### src/rtl/devbus_pkg.sv
// Shared types and constants for the device-bus hub.
package devbus_pkg;

  typedef enum logic [1:0] {
    ST_IDLE  = 2'd0,
    ST_WAIT  = 2'd1,
    ST_FAULT = 2'd2
  } state_t;

  // Value returned on a read that times out; sliced down to the bus width (max 64 bits).
  localparam logic [63:0] RD_FAULT_VALUE = '1;

endpackage

### src/rtl/devbus_fifo.sv
// Synchronous FIFO with power-of-two depth; an extra wrap bit on each pointer separates full from empty.
module devbus_fifo #(
  parameter int WIDTH = 8,
  parameter int DEPTH = 4
) (
  input  logic             clk,
  input  logic             reset,
  input  logic             push,
  input  logic             pop,
  input  logic [WIDTH-1:0] wdata,
  output logic [WIDTH-1:0] rdata,
  output logic             full,
  output logic             empty
);

  localparam int AW = $clog2(DEPTH);
  localparam int PW = AW + 1;

  logic [WIDTH-1:0] mem [DEPTH];
  logic [PW-1:0]    wr_ptr;
  logic [PW-1:0]    rd_ptr;
  logic             do_push;
  logic             do_pop;

  assign empty   = (wr_ptr == rd_ptr);
  assign full    = (wr_ptr[AW] != rd_ptr[AW]) && (wr_ptr[AW-1:0] == rd_ptr[AW-1:0]);
  assign rdata   = mem[rd_ptr[AW-1:0]];
  assign do_push = push && !full;
  assign do_pop  = pop && !empty;

  always_ff @(posedge clk) begin
    if (reset) begin
      wr_ptr <= '0;
      rd_ptr <= '0;
    end else begin
      if (do_push) wr_ptr <= wr_ptr + PW'(1);
      if (do_pop)  rd_ptr <= rd_ptr + PW'(1);
    end
  end

  always_ff @(posedge clk) begin
    if (do_push) mem[wr_ptr[AW-1:0]] <= wdata;
  end

endmodule

### src/rtl/devbus_hub.sv
// Device-bus hub: N_DEV TX FIFOs and RX holding registers between the CPU main bus and devices.
// Optional stall timeout with sticky fault is enabled by defining DEVBUS_TIMEOUT_EN.
module devbus_hub
  import devbus_pkg::*;
#(
  parameter int WIDTH_MAIN = 8,
  parameter int N_DEV      = 6,
  parameter int TX_DEPTH   = 4,
  parameter int TIMEOUT    = 255
) (
  input  logic                        clk,
  input  logic                        reset,
  input  logic [WIDTH_MAIN-1:0]       main_in,
  input  logic [N_DEV-1:0]            dev_load_main,
  input  logic [N_DEV-1:0]            dev_assert_main,
  output logic [WIDTH_MAIN-1:0]       main_out,
  output logic                        main_oe,
  output logic                        stall,
  output logic                        bus_err,
  output logic                        fault,
  output logic [N_DEV*WIDTH_MAIN-1:0] tx_data,
  output logic [N_DEV-1:0]            tx_valid,
  input  logic [N_DEV-1:0]            tx_ready,
  input  logic [N_DEV*WIDTH_MAIN-1:0] rx_data,
  input  logic [N_DEV-1:0]            rx_valid,
  output logic [N_DEV-1:0]            rx_ready
);

  if (TX_DEPTH < 2 || (TX_DEPTH & (TX_DEPTH - 1)) != 0 || TIMEOUT < 2) begin : g_param_check
    $error("devbus_hub: TX_DEPTH must be a power of two >= 2 and TIMEOUT >= 2");
  end

  // Device handshakes: a byte moves on any cycle where valid && ready are both high.
  state_t                state, state_n;
  logic [N_DEV-1:0]      fifo_full, fifo_empty, push, pop;
  logic [N_DEV-1:0]      wr_req, rd_req, serve, capture, rx_full;
  logic [WIDTH_MAIN-1:0] rx_reg [N_DEV];
  logic                  req_any, req_multi, req_ok, blocked, fault_cycle;

  assign req_any   = |{dev_load_main, dev_assert_main};
  assign req_multi = !$onehot0({dev_load_main, dev_assert_main});
  assign req_ok    = req_any && !req_multi;
  assign wr_req    = req_ok ? dev_load_main   : '0;
  assign rd_req    = req_ok ? dev_assert_main : '0;
  assign blocked   = |(wr_req & fifo_full) || |(rd_req & ~rx_full);

  assign fault_cycle = (state == ST_FAULT);
  assign stall       = blocked && !fault_cycle;
  assign bus_err     = req_multi;

  assign push     = wr_req & ~fifo_full & {N_DEV{!fault_cycle}};
  assign pop      = ~fifo_empty & tx_ready;
  assign tx_valid = ~fifo_empty;
  assign serve    = rd_req & rx_full & {N_DEV{!fault_cycle}};
  assign capture  = rx_valid & ~rx_full;
  assign rx_ready = ~rx_full;

  for (genvar i = 0; i < N_DEV; i++) begin : g_ch
    devbus_fifo #(
      .WIDTH(WIDTH_MAIN),
      .DEPTH(TX_DEPTH)
    ) u_fifo (
      .clk  (clk),
      .reset(reset),
      .push (push[i]),
      .pop  (pop[i]),
      .wdata(main_in),
      .rdata(tx_data[i*WIDTH_MAIN +: WIDTH_MAIN]),
      .full (fifo_full[i]),
      .empty(fifo_empty[i])
    );
  end

  always_ff @(posedge clk) begin
    if (reset) rx_full <= '0;
    else       rx_full <= (rx_full & ~serve) | capture;
  end

  always_ff @(posedge clk) begin
    for (int i = 0; i < N_DEV; i++) begin
      if (capture[i]) rx_reg[i] <= rx_data[i*WIDTH_MAIN +: WIDTH_MAIN];
    end
  end

  always_comb begin
    main_out = '0;
    main_oe  = 1'b0;
    for (int i = 0; i < N_DEV; i++) begin
      if (serve[i]) begin
        main_out = rx_reg[i];
        main_oe  = 1'b1;
      end
    end
    if (fault_cycle && |rd_req) begin
      main_out = RD_FAULT_VALUE[WIDTH_MAIN-1:0];
      main_oe  = 1'b1;
    end
  end

`ifdef DEVBUS_TIMEOUT_EN
  localparam int CNT_W = $clog2(TIMEOUT + 1);
  logic [CNT_W-1:0] cnt, cnt_n;
  logic             fault_q;

  // IDLE contributes the first stall cycle, so WAIT gives up after TIMEOUT-1 more.
  always_comb begin
    state_n = state;
    cnt_n   = cnt;
    case (state)
      ST_IDLE: if (blocked) begin
        state_n = ST_WAIT;
        cnt_n   = '0;
      end
      ST_WAIT: begin
        if (!blocked)                       state_n = ST_IDLE;
        else if (cnt == CNT_W'(TIMEOUT - 2)) state_n = ST_FAULT;
        else                                cnt_n   = cnt + CNT_W'(1);
      end
      ST_FAULT: state_n = ST_IDLE;
      default:  state_n = ST_IDLE;
    endcase
  end

  always_ff @(posedge clk) begin
    if (reset) begin
      state   <= ST_IDLE;
      cnt     <= '0;
      fault_q <= 1'b0;
    end else begin
      state   <= state_n;
      cnt     <= cnt_n;
      fault_q <= fault_q || (state_n == ST_FAULT);
    end
  end

  assign fault = fault_q;
`else
  always_comb begin
    state_n = state;
    case (state)
      ST_IDLE: if (blocked)  state_n = ST_WAIT;
      ST_WAIT: if (!blocked) state_n = ST_IDLE;
      default:               state_n = ST_IDLE;
    endcase
  end

  always_ff @(posedge clk) begin
    if (reset) state <= ST_IDLE;
    else       state <= state_n;
  end

  assign fault = 1'b0;
`endif

endmodule

### config.mk
export PLATFORM = ihp-sg13g2
export DESIGN_NAME = devbus_hub
export DESIGN_NICKNAME = d
export VERILOG_FILES = /design/src/rtl/devbus_pkg.sv /design/src/rtl/devbus_fifo.sv /design/src/rtl/devbus_hub.sv
export SDC_FILE = /design/constraint.sdc
export NUM_CORES = 1
export LEC_CHECK = 0
export BUFFER_PORTS_ARGS = -buffer_cell sg13g2_buf_2
export CAP_MARGIN = 0
export CORE_MARGIN = 17
export CORE_UTILIZATION = 45
export CTS_CLUSTER_SIZE = 8
export DETAILED_ROUTE_END_ITERATION = 10
export PLACE_DENSITY = 0.66
export SLEW_MARGIN = 20
export SYNTH_ARGS = -nofsm -noshare
export SYNTH_HDL_FRONTEND = slang
export SYNTH_HIERARCHICAL = 1
export SYNTH_SLANG_ARGS = --single-unit
### constraint.sdc
create_clock -name clk -period 2.05 [get_ports clk]
set_input_delay 0.1025 -clock clk [delete_from_list [all_inputs] [get_ports clk]]
set_output_delay 0.1025 -clock clk [all_outputs]
set_load 0.02 [all_outputs]
# Word-level counts from Yosys, hierarchy flattened
# Memories as Yosys holds them, arrays and structs flattened. A register that Yosys moved wholly into a read port is not among the register bits.
# Index checks and enable logic that the tools add are counted.
[classes]
addsub = 23
order_cmp = 1
eq_ne = 22
n_mux = 55
bitwise_logic = 14
n_reduce_logical = 42
[ops]
columns = ["op", "count"]
rows = [
  ["2-to-1 mux 8 bit", 7],
  ["AND 6 bit", 9],
  ["adder 3 x 1 -> 3 bit, second input constant", 12],
  ["2-to-1 mux 1 bit", 31],
  ["2-to-1 mux 2 bit", 14],
  ["NOT 6 bit", 4],
  ["logical AND 1 bit", 21],
  ["== test 3 bit", 6],
  ["OR reduction 6 bit", 3],
  ["zero test 1 bit", 14],
  ["adder 1 x 1 -> 2 bit", 6],
  ["== test 2 bit", 6],
  ["2-to-1 mux 6 bit", 2],
  ["OR reduction 12 bit", 1],
  ["adder 2 x 2 -> 3 bit", 3],
  ["inequality test 1 bit", 6],
  ["bitwise OR 6 bit", 1],
  ["adder 3 x 3 -> 4 bit", 1],
  ["adder 4 x 3 -> 4 bit", 1],
  ["<= comparator 4 x 1 -> 1 bit, second input constant", 1],
  ["inequality test 2 bit, second input constant", 2],
  ["one-hot mux 2 bit (2 select lines)", 1],
  ["== test 2 x 1 -> 1 bit, second input constant", 1],
  ["== test 2 bit, second input constant", 1],
  ["other kinds (3)", 3],
]
[word_totals]
reg_bits = 44
mem_bits_rw = 240
out_inout_bits = 72
memories = 7
[mem_list]
columns = ["memory", "words", "word_bits", "rd", "rd_ports_with_merged_regs", "wr", "line_no", "rtl"]
rows = [
  ["rx_reg", 6, 8, 6, 0, 6, "devbus_hub.sv:37", "logic [WIDTH_MAIN-1:0] rx_reg [N_DEV];"],
  ["g_ch[0].u_fifo.mem", 4, 8, 1, 1, 1, "devbus_fifo.sv:19", "logic [WIDTH-1:0] mem [DEPTH];"],
  ["g_ch[1].u_fifo.mem", 4, 8, 1, 1, 1, "devbus_fifo.sv:19", ""],
  ["g_ch[2].u_fifo.mem", 4, 8, 1, 1, 1, "devbus_fifo.sv:19", ""],
  ["g_ch[3].u_fifo.mem", 4, 8, 1, 1, 1, "devbus_fifo.sv:19", ""],
  ["g_ch[4].u_fifo.mem", 4, 8, 1, 1, 1, "devbus_fifo.sv:19", ""],
  ["+1 memories", "n/a", "n/a", "n/a", "n/a", "n/a", "n/a", ""],
]

# Longest topological paths before layout
# Gate-level depths: netlist (run 1).
[depth]
ltp_word = 16
ltp_mapped = 11
depth_no_buf = 9

# Hierarchy
# Netlist (run 1), hierarchy kept.
[modules_own_cells]
columns = ["mod", "n_inst", "cells_each", "area_each_um2"]
rows = [
  ["devbus_fifo", 6, 119, 3275.0],
  ["devbus_hub", 1, 267, 5071.9],
]

# Worst setup path before layout (run 1)
# OpenSTA, ideal clock, no wires.
[synth_path]
kind = "input -> register"
start = "input port dev_load_main[0]"
end = "memory g_ch[0].u_fifo.mem[0][0]"
arrival_time_ps = 1722
setup_slack_ps = 206
path_stages = 10
path_cell_list = "xnor2_1 -> xnor2_1 -> xnor2_1 -> mux2_2 -> a21oi_2 -> buf_8 -> and2_1 -> inv_1 -> nor4_2 -> mux2_1"
[synth_between]
elab_chain_cells = 12
word_cells_on_any_way = 13
classes_between = "add/sub (4); order compare (1); mux (3); bitwise (2); reduce/logical (3)"
[synth_rtl]
columns = ["item", "line_no", "rtl"]
rows = [
  ["start, declared", "devbus_hub.sv:14", "input logic [N_DEV-1:0] dev_load_main,"],
  ["adder 1 x 1 -> 2 bit (not written as such)", "devbus_hub.sv:41", "assign req_multi = !$onehot0({dev_load_main, dev_assert_main});"],
  ["adder 2 x 2 -> 3 bit (not written as such)", "devbus_hub.sv:41", ""],
  ["adder 3 x 3 -> 4 bit (not written as such)", "devbus_hub.sv:41", ""],
  ["adder 4 x 3 -> 4 bit (not written as such)", "devbus_hub.sv:41", ""],
  ["<= comparator 4 x 1 -> 1 bit (not written as such)", "devbus_hub.sv:41", ""],
  ["logical AND 1 bit", "devbus_hub.sv:42", "assign req_ok = req_any && !req_multi;"],
  ["2-to-1 mux 6 bit (*)", "devbus_hub.sv:43", "assign wr_req = req_ok ? dev_load_main : '0;"],
  ["AND 6 bit (*) (2 in a row)", "devbus_hub.sv:51", "assign push = wr_req & ~fifo_full & {N_DEV{!fault_cycle}};"],
  ["net push[0]", "devbus_hub.sv:35", "logic [N_DEV-1:0] fifo_full, fifo_empty, push, pop;"],
  ["logical AND 1 bit (*)", "devbus_fifo.sv:28", "assign do_push = push && !full;"],
  ["2-to-1 mux 1 bit (*)", "devbus_fifo.sv:42", "if (do_push) mem[wr_ptr[AW-1:0]] <= wdata;"],
  ["2-to-1 mux 1 bit (not written as such) (*)", "devbus_fifo.sv:42", ""],
  ["end, declared", "devbus_fifo.sv:19", ""],
]
# Mark *: on every way through the listed nets, which the timed path passes. The rest lies on a longest branch.

# Worst setup path in the final report (run 1)
[layout_path]
start = "input port dev_load_main[5]"
end = "output port main_oe"
[layout_between]
elab_chain_cells = 15
word_cells_on_any_way = 18
classes_between = "add/sub (3); order compare (1); mux (8); bitwise (2); reduce/logical (4)"
[layout_rtl]
columns = ["item", "line_no", "rtl"]
rows = [
  ["adder 1 x 1 -> 2 bit (not written as such)", "devbus_hub.sv:41", ""],
  ["adder 2 x 2 -> 3 bit (not written as such)", "devbus_hub.sv:41", ""],
  ["adder 4 x 3 -> 4 bit (not written as such)", "devbus_hub.sv:41", ""],
  ["<= comparator 4 x 1 -> 1 bit (not written as such)", "devbus_hub.sv:41", ""],
  ["logical AND 1 bit (*)", "devbus_hub.sv:42", ""],
  ["2-to-1 mux 6 bit (*)", "devbus_hub.sv:44", "assign rd_req = req_ok ? dev_assert_main : '0;"],
  ["AND 6 bit (2 in a row)", "devbus_hub.sv:54", "assign serve = rd_req & rx_full & {N_DEV{!fault_cycle}};"],
  ["2-to-1 mux 1 bit (6 in a row)", "devbus_hub.sv:89", "if (serve[i]) begin"],
  ["2-to-1 mux 1 bit (*)", "devbus_hub.sv:94", "if (fault_cycle && |rd_req) begin"],
  ["end, declared", "devbus_hub.sv:17", "output logic main_oe,"],
]
# Every way passes the cells marked *; elsewhere a longest branch is shown, timed or not.

==> results.py, run 1 <==
metrics = {
    "die": {
        "initial_core_util": 0.4587,
        "pin_count": 154,
        "num_rows": 61,
        "core_area_um2": 53900,
        "die_h_um": 268.4,
        "die_x_um": 268.4,
        "taps": 0,
        "die_area_um2": 72030,
    },
    "job": {
        "drv_cap": 0,
    },
    "final_layout": {
        "layout_common_cells": "dfrbpq_1 (294), tiehi (294), mux2_1 (246)",
        "nNetsFinal": 1648,
        "largest_register_ff_count": 192,
        "area_delta_synth_final_pct": 27.22,
        "n_fill_cell": 2645,
        "multi_input_area_um2": 9743,
        "area.sequential_um2": 14400,
        "n_antenna_cell": 0,
        "drive_above_1_share": 0.1671,
        "fin_util": 0.5835,
    },
    "route": {
        "drc": 0,
        "wl_mm": 46.04,
        "dr.pass1.iters": 4,
        "wl_per_cell_um": 29.36,
        "antenna_left": 0,
        "route.metal4.wl_um": 697,
        "wl_metal2_mm": 24.38,
        "wl_metal3_mm": 20.96,
        "via_count": 8889,
        "viasPerCell": 5.669,
        "drt_iter0_markers": 402,
    },
    "synth": {
        "yosysSeqAreaShare": 0.5826,
        "yosysUniqueCellTypes": 31,
        "ys_ff_latch": 294,
        "ys_warn_count": 9,
        "syn_area_um2": 24720,
        "avgSynthCellArea_um2": 25.20,
        "synth_cells": 981,
    },
    "worst_setup_path": {
        "required_ns": 1.95,
        "cp_max_fo": 8,
        "cp-end-kind": "primary output",
        "cp-start-kind": "primary input",
        "cp_data_arrival_time_ns": 1.77,
        "crit_type": "primary input to primary output",
    },
    "outcome": {
        "outcome": "finished clean",
    },
    "sta": {
        "rsz0062_at_grt": "no",
        "tightest_slew_ns": 0.5264,
        "slew_headroom": 0.7900,
        "drv_fanout": 0,
        "fin_crit_sh": 0.9138,
        "maxSlewViolCount": 0,
        "max_freq_mhz": 533.8,
        "finalSetupViolCount": 0,
        "hold_viol": 0,
        "period_needed_ns": 1.873,
        "finClkSkew_ns": 0.007471,
    },
    "placement": {
        "dp_hpwl_mm": 34.01,
        "gp_congestion": 0.5598,
        "io_buffer_count": 152,
    },
    "global_route": {
        "grt_pass1_vias": 9714,
        "antenna_found_initial": 0,
        "grt_pass1_wl_mm": 70.02,
        "grt_usage": 0.08329,
        "grt_max_degree": 9,
        "grt_overflow_total": 0,
    },
    "pwr": {
        "vdd_drop_max_mv": 8.864,
        "power_per_cell_area_nw_per_um2": 451.0,
        "leakage_nw": 1620,
        "p_total_mw": 14.19,
    },
    "cts": {
        "numCtsBuffers": 46,
        "post_cts_resized": 0,
        "postCtsSetupBuffers": 0,
        "cts_tree": "done",
        "clock_latency_ns": 0.31,
        "clk_pin_slew_ns": 0.03,
        "clkSinkCount": 294,
        "cts.path.max_buffers": 3,
        "h-tree-depth": 3,
        "holdBufCountCts": 57,
        "cts_root_buf": "buf_8",
    },
    "min_path": {
        "min_path_type": "primary input to register",
    },
}
-- cells in the mapped netlist --
library cell | number | area, um^2
mux2_1 | 246 | 4463
nor4_1 | 5 | 54.43
a22oi_1 | 31 | 336.3
buf_4 | 6 | 87.09
mux4_1 | 48 | 1829
nor3_1 | 7 | 63.50
buf_2 | 6 | 54.43
xor2_1 | 19 | 275.8
nor2b_1 | 30 | 272.2
nand2b_1 | 1 | 9.072
or4_1 | 1 | 14.52
mux2_2 | 1 | 19.96
a21oi_1 | 44 | 399.2
or3_2 | 12 | 174.2
o21ai_1 | 42 | 381.0
nor4_2 | 13 | 283.0
and2_1 | 20 | 181.4
nand2_1 | 15 | 108.9
tielo | 1 | 7.258
nand3_1 | 17 | 154.2
or3_1 | 18 | 228.6
and4_1 | 1 | 14.52
buf_1 | 24 | 174.2
a21oi_2 | 1 | 14.52
dfrbpq_1 | 294 | 14400
tiehi | 7 | 50.80
buf_8 | 1 | 23.59
inv_1 | 33 | 179.6
nor2_1 | 13 | 94.35
nor3_2 | 12 | 196.0
xnor2_1 | 12 | 174.2
-- layout make-up --
class	instances	share of cell area
Sequential cell	294	0.4579
Multi-Input combinational cell	609	0.3098
Timing Repair Buffer	287	0.09386
Tie cell	295	0.06807
Clock buffer	49	0.06444
Inverter	33	0.005711
Clock inverter	1	0.0002307
-- cell families (layout without fill, tap and decap cells) --
kind of cell	after synthesis	in the layout	synth area share
flip-flops	294	294	0.5826
AND/OR/NAND/NOR	165	165	0.07479
other	8	295	0.002349
XOR/XNOR	31	31	0.01820
buffers and inverters	70	370	0.02099
AO/OA/AOI/OAI	118	118	0.04575
multiplexers	295	295	0.2553
-- final timing paths --
check | startpoint | to | slack, ns | cells after the start
hold / removal | main_in[4] | g_ch[3].u_fifo/mem[3][4]$_DFFE_PP_ | 0.04 | 2
setup / recovery | dev_load_main[5] | main_oe | 0.18 | 10
hold reg to reg | g_ch[2].u_fifo/mem[0][3]$_DFFE_PP_ | g_ch[2].u_fifo/mem[0][3]$_DFFE_PP_ | 0.31 | 1
setup reg to reg | g_ch[4].u_fifo/wr_ptr[0]$_SDFFE_PP0P_ | g_ch[4].u_fifo/mem[3][4]$_DFFE_PP_ | 0.55 | 8
-- where the power goes --
part	switching (mW)	internal [mW]
clock	1.66	3.15
sequential	0.118	8.20
combinational	0.493	0.565
total	2.27	11.9
-- metal layers --
layer / track usage / share of wire
Metal4: 0.00005962 / 0.015
Metal3: 0.1372 / 0.46
Metal5: 0 / 0.00013
Metal2: 0.2024 / 0.53
-- worst max-delay path: stages --
cell	delay, ns
buf_2	0.09
xnor2_1	0.16
xnor2_1	0.14
xnor2_1	0.14
mux2_2	0.24
a21oi_2	0.23
buf_1	0.19
buf_1	0.21
nor2b_1	0.16
buf_2	0.12
-- through the flow --
step	setup WS (ns)	std cells	instance area, um^2	hold WS, ns	setup TNS, ns
finish	0.1768	1568	31450	0.03831	0
global route	0.03264	1568	31450	0.02248	0
CTS	0.1355	1567	31440	0.0004858	0
detailed placement	-0.03513	1460	28470	0.2920	-0.4548
global placement	0.0002514	1460	28470	0.2909	0
floorplan	0.2059	1268	26810	0.1552	0
(Power assumes the default switching activity.)
==> inputs of run 2 (changes only) <==
- CORE_UTILIZATION: 45 -> 30
- MAX_ROUTING_LAYER: unset -> Metal4
- PLACE_DENSITY: 0.66 -> 0.47
==> run 2 against run 1 <==
Worst setup slack improved by 0.12 ns. Largest power group unchanged. Highest routed layer is now Metal4. Register-to-register slack hardly changed. Routed wire length grew 8.7%. Critical path type is now primary input to register.
==> results.py, run 2 (synthesized netlist as in run 1, its figures left out) <==
metrics = {
    "outcome": {
        "outcome": "finished clean",
    },
    "die": {
        "num_rows": 75,
        "initial_core_util": 0.3043,
        "pin_count": 154,
        "taps": 0,
        "core_area_um2": 81240,
        "die_area_um2": 103100,
        "die_x_um": 321.1,
        "die_h_um": 321.1,
    },
    "sta": {
        "slew_headroom": 0.7712,
        "finClkSkew_ns": 0.004608,
        "period_needed_ns": 1.751,
        "max_freq_mhz": 571.1,
        "finalSetupViolCount": 0,
        "tightest_slew_ns": 0.5736,
        "fin_crit_sh": 0.8541,
        "setup_tns_ns": 0,
        "rsz0062_at_grt": "no",
        "drv_fanout": 0,
        "hold_viol": 0,
        "hold_slack_ns": 0.03507,
        "maxSlewViolCount": 0,
    },
    "worst_setup_path": {
        "r2r_end": "g_ch[5].u_fifo/mem[3][4]$_DFFE_PP_",
        "cp_max_fo": 8,
        "cp-end-kind": "register",
        "cp-start-kind": "primary input",
        "crit_chain": "buf_2 -> xnor2_1 -> xnor2_1 -> xnor2_1 -> mux2_2 -> a21oi_2 -> buf_8 -> and2_1 -> nand2_1 -> nor3_1 -> buf_2 -> mux2_1",
        "max_stage_delay_ns": 0.25,
        "reg2reg_from": "g_ch[5].u_fifo/wr_ptr[0]$_SDFFE_PP0P_",
        "crit_type": "primary input to register",
        "required_ns": 2.20,
        "startpoint": "dev_load_main[5]",
        "cpMostUsedCell": "xnor2_1",
        "reg2regPathDepth": 8,
        "regToRegSetupSlack_ns": 0.54,
        "slowest_stage": "mux2_2",
        "cp_data_arrival_time_ns": 1.90,
    },
    "final_layout": {
        "area.sequential_um2": 14400,
        "multi_input_area_um2": 9743,
        "n_antenna_cell": 0,
        "n_fill_cell": 4900,
        "area_delta_synth_final_pct": 27.48,
        "fin_util": 0.3880,
        "nNetsFinal": 1642,
        "drive_above_1_share": 0.1703,
        "largest_register_ff_count": 192,
        "layout_common_cells": "dfrbpq_1 (294), tiehi (294), mux2_1 (246)",
    },
    "global_route": {
        "grt_usage": 0.08842,
        "antenna_found_initial": 0,
        "grt_pass1_vias": 9849,
        "grt_max_degree": 9,
        "grt_pass1_wl_mm": 74.62,
        "grt_overflow_total": 0,
    },
    "cts": {
        "cts_tree": "done",
        "numCtsBuffers": 46,
        "cts.path.max_buffers": 3,
        "clock_latency_ns": 0.27,
        "clkSinkCount": 294,
        "cts_root_buf": "buf_16",
        "h-tree-depth": 3,
        "clk_pin_slew_ns": 0.02,
    },
    "route": {
        "wl_per_cell_um": 32.04,
        "wl_mm": 50.04,
        "viasPerCell": 5.574,
        "drt_iter0_markers": 335,
        "drc": 0,
        "dr.pass1.iters": 4,
        "antenna_left": 0,
        "via_count": 8707,
    },
    "min_path": {
        "min-delay-start": "rx_data[10]",
        "min_path_type": "primary input to register",
        "hold_end": "rx_reg[1][2]$_DFFE_PP_",
        "hold_depth": 2,
    },
    "pwr": {
        "vdd_drop_max_mv": 3.941,
        "power_per_cell_area_nw_per_um2": 464.4,
        "leakage_nw": 3304,
        "p_total_mw": 14.64,
    },
    "placement": {
        "io_buffer_count": 152,
        "dp_hpwl_mm": 37.28,
        "gp_congestion": 0.6657,
    },
    "job": {
        "drv_cap": 0,
    },
}
==> run 2: changes by cell type in the layout (fill, tap and decap cells not counted) <==
cell / delta
buf_2: -2
buf_1: +4
buf_8: -9
buf_16: +9
buf_4: +6
dlygate4sd3_1: -14
==> run 2: repair_timing <==
item	4_1_cts	5_1_grt
hold endpoints to repair	45	0
hold buffers	44	0
resized for setup	0	0
setup buffers	0	0
==> run 2: routing by layer <==
| metal | GRT usage | wire length [um] |
|---|---|---|
| Metal4 | 0.0001650 | 325 |
| Metal5 | - | 0 |
| Metal3 | 0.1081 | 23070 |
| Metal2 | 0.1519 | 26650 |
==> run 2: worst max-delay path, delay by kind of cell <==
family          cells  cell delay [ns]
xor+xnor            3             0.44
mux                 2             0.44
buf+inv             3             0.41
simple gates        3             0.38
compound gates      1             0.10
==> run 2: worst max-delay path by stage <==
stage                                          to  slack, ns  cells past startpoint
6_report       g_ch[5].u_fifo/mem[3][4]$_DFFE_PP_       0.30                     12
5_1_grt                                     stall       0.12                      8
4_1_cts                                     stall       0.21                      8
3_5_place_dp   g_ch[5].u_fifo/mem[3][7]$_DFFE_PP_       0.03                     12
3_3_place_gp   g_ch[5].u_fifo/mem[3][4]$_DFFE_PP_       0.03                     12
2_1_floorplan  g_ch[0].u_fifo/mem[0][0]$_DFFE_PP_       0.21                     10
==> run 2: cell type report <==
class / count / share of cell area
Clock buffer: 49 / 0.07052
Clock inverter: 1 / 0.0002303
Inverter: 33 / 0.005699
Multi-Input combinational cell: 609 / 0.3091
Sequential cell: 294 / 0.4570
Tie cell: 295 / 0.06793
Timing Repair Buffer: 281 / 0.08952
==> run 2: report_power, final <==
part | switching (mW) | internal (mW) | total, mW
Clock | 1.79 | 3.48 | 5.27
Sequential | 0.111 | 8.20 | 8.31
Combinational | 0.505 | 0.554 | 1.06
Total | 2.40 | 12.2 | 14.6
==> run 2: stage by stage <==
| stage | cell area, um^2 | worst slack, ns | cells |
|---|---|---|---|
| after global routing | 31520 | 0.1248 | 1562 |
| after global placement | 28570 | 0.03393 | 1468 |
| after CTS | 31520 | 0.2138 | 1562 |
| after detailed placement | 28570 | 0.02528 | 1468 |
| after floorplan | 26810 | 0.2059 | 1268 |
| final | 31520 | 0.2990 | 1562 |
==> inputs of run 3 (changes only) <==
- ABC_AREA: unset -> 1
- PLACE_DENSITY: 0.47 -> unset
==> run 3 against run 2 <==
Power increased by 0.24%. Die area increased by 11%. Core utilization decreased by 0.39 points. Critical path type is now primary input to primary output. Critical endpoint is now main_out[7]. Highest routed layer unchanged.
==> results.py, run 3 <==
metrics = {
    "outcome": {
        "outcome": "finished clean",
    },
    "final_layout": {
        "final_common_cell": "nand2_1",
        "drive_above_1_share": 0.1216,
        "layout_common_cells": "nand2_1 (532), dfrbpq_1 (294), tiehi (294)",
        "area.sequential_um2": 14400,
        "n_antenna_cell": 0,
        "multi_input_area_um2": 11330,
        "nNetsFinal": 2555,
        "area_delta_synth_final_pct": 25.53,
        "final_cell_area_um2": 34850,
        "fin_cells": 2475,
        "n_fill_cell": 5775,
        "largest_register_ff_count": 192,
    },
    "pwr": {
        "p_total_mw": 14.67,
        "vdd_drop_max_mv": 12.60,
        "leakage_nw": 3653,
        "power_per_cell_area_nw_per_um2": 421.0,
    },
    "synth": {
        "ys_warn_count": 9,
        "yosysUniqueCellTypes": 27,
        "synth.top_cell.area_share": 0.5188,
        "synth_flop_cell": "dfrbpq_1",
        "netlist_top_cells_area": "dfrbpq_1 (52%), nand2_1 (14%), nand4_1 (6.1%)",
        "yosysSeqAreaShare": 0.5188,
        "ys_ff_latch": 294,
        "syn_area_um2": 27760,
        "synth.most_common_cell": "nand2_1",
        "avgSynthCellArea_um2": 15.15,
        "synth_area_leader_cell": "dfrbpq_1",
        "synth_common_cells": "nand2_1 (532), dfrbpq_1 (294), inv_1 (157)",
        "synth_cells": 1832,
    },
    "die": {
        "die_area_um2": 114400,
        "die_x_um": 338.2,
        "num_rows": 79,
        "initial_core_util": 0.3060,
        "pin_count": 154,
        "taps": 0,
        "die_h_um": 338.2,
        "core_area_um2": 90730,
    },
    "sta": {
        "max_freq_mhz": 522.8,
        "period_needed_ns": 1.913,
        "slew_headroom": 0.8387,
        "tightest_slew_ns": 0.4044,
        "fin_crit_sh": 0.9331,
        "finalSetupViolCount": 0,
        "drv_fanout": 0,
        "setup_slack_ns": 0.1372,
        "finClkSkew_ns": 0.009543,
        "hold_viol": 0,
        "maxSlewViolCount": 0,
    },
    "worst_setup_path": {
        "cp_max_fo": 7,
        "regToRegSetupSlack_ns": 0.30,
        "required_ns": 1.95,
        "reg2reg_from": "g_ch[0].u_fifo/wr_ptr[0]$_SDFFE_PP0P_",
        "reg2regPathDepth": 12,
        "cp-end-kind": "primary output",
        "cp-start-kind": "primary input",
        "crit_type": "primary input to primary output",
        "r2r_end": "g_ch[0].u_fifo/mem[2][6]$_DFFE_PP_",
        "cp_data_arrival_time_ns": 1.81,
    },
    "cts": {
        "clkSinkCount": 294,
        "cts.path.max_buffers": 3,
        "numCtsBuffers": 46,
        "cts_root_buf": "buf_16",
        "h-tree-depth": 3,
        "cts_tree": "done",
        "clk_pin_slew_ns": 0.02,
        "clock_latency_ns": 0.28,
    },
    "route": {
        "antenna_left": 0,
        "wl_mm": 62.97,
        "viasPerCell": 5.617,
        "drc": 0,
        "wl_per_cell_um": 25.44,
        "via_count": 13901,
        "drt_iter0_markers": 702,
        "dr.pass1.iters": 5,
    },
    "global_route": {
        "grt_overflow_total": 0,
        "grt_max_degree": 9,
        "grt_usage": 0.09838,
        "grt_pass1_wl_mm": 96.31,
        "grt_pass1_vias": 14188,
        "antenna_found_initial": 0,
    },
    "placement": {
        "place_area_um2": 31820,
        "dp.cells": 2377,
        "dp_hpwl_mm": 48.57,
        "io_buffer_count": 152,
        "dp_slack_ns": -0.2323,
        "gp_congestion": 0.6881,
    },
    "job": {
        "drv_cap": 0,
    },
    "min_path": {
        "hold_end": "rx_full[3]$_SDFF_PP0_",
        "min_path_type": "primary input to register",
        "min-delay-start": "rx_valid[3]",
        "hold_depth": 3,
    },
}
run 3: cell types whose count changed in the layout (fill, tap and decap cells not counted), sizes merged, moves of 30 or more:
cell,delta
a21oi,+96
buf,+124
inv,+128
mux2,-223
mux4,-48
nand2,+543
nand3,+58
nand4,+155
nor2,+88
or3,-30
run 3: cell families after synthesis:
group                     Yosys count  share of synthesized area
buffers and inverters             261                    0.07176
other                               8                   0.002092
xor gates and xnor gates           20                    0.01046
AOI/OAI and AO/OA                 249                    0.08483
and+or+nand+nor                   976                     0.2963
muxes                              24                    0.01569
DFF                               294                     0.5188
run 3: final cells by class:
| class | instances | area share |
|---|---|---|
| Sequential cell | 294 | 0.4133 |
| Multi-Input combinational cell | 1269 | 0.3250 |
| Timing Repair Buffer | 406 | 0.1108 |
| Clock buffer | 49 | 0.06378 |
| Tie cell | 295 | 0.06143 |
| Inverter | 161 | 0.02546 |
| Clock inverter | 1 | 0.0002082 |
run 3: worst max path at each step:
stage | start | endpoint | slack, ns
after global routing | dev_load_main[1] | g_ch[0].u_fifo/mem[2][2]$_DFFE_PP_ | -0.003
after CTS | dev_assert_main[1] | main_oe | 0.06
after detailed placement | dev_assert_main[1] | g_ch[0].u_fifo/mem[2][2]$_DFFE_PP_ | -0.23
after floorplan | dev_load_main[1] | g_ch[5].u_fifo/mem[0][0]$_DFFE_PP_ | 0.24
after global placement | dev_load_main[1] | g_ch[0].u_fifo/mem[3][4]$_DFFE_PP_ | 0.02
final | dev_load_main[1] | main_out[7] | 0.14
run 3: per-layer routing:
layer / part of all wire / wire length [um] / up-vias / global-route usage
Metal1: - / - / 7358 / -
Metal2: 0.53 / 33170 / 6214 / 0.1735
Metal3: 0.44 / 27760 / 329 / 0.1147
Metal4: 0.032 / 2039 / 0 / 0.002995
Metal5: 0 / 0 / - / -
run 3: worst max-delay path: stages:
cell and delay, ns:
buf_2 0.08, inv_2 0.04, nand2_2 0.05, nand2_1 0.06
nand2_1 0.05, nand2_1 0.07, nand2_2 0.05, nand3_1 0.12
nand2_1 0.08, nand2_1 0.06, nand2_1 0.07, nand2_2 0.06
nand2_1 0.05, nand3_1 0.12, buf_4 0.13, buf_1 0.13
nor4_1 0.18, nor2_1 0.11, nand3_1 0.09, buf_2 0.12
run 3: repair_timing:
item | in CTS | in global routing
endpoints found under the hold margin | 43 | 2
setup buffers | 0 | 3
gates resized for setup | 0 | 9
endpoints found under the setup margin | 0 | 36
hold buffers | 43 | 2
run 3: stage by stage:
step	hold WS, ns	util	setup TNS, ns
after floorplan	0.2123	-	0
after global placement	0.2756	0.3506	0
after detailed placement	0.2787	0.3507	-5.587
after CTS	0.001128	0.3830	0
after global routing	0.002071	0.3841	-0.007347
final	0.05344	0.3841	0
run 3: power by group:
group / internal [mW] / switching (mW) / total [mW]
Combinational: 0.428 / 0.641 / 1.07
Clock: 3.48 / 1.81 / 5.29
Sequential: 8.20 / 0.116 / 8.31
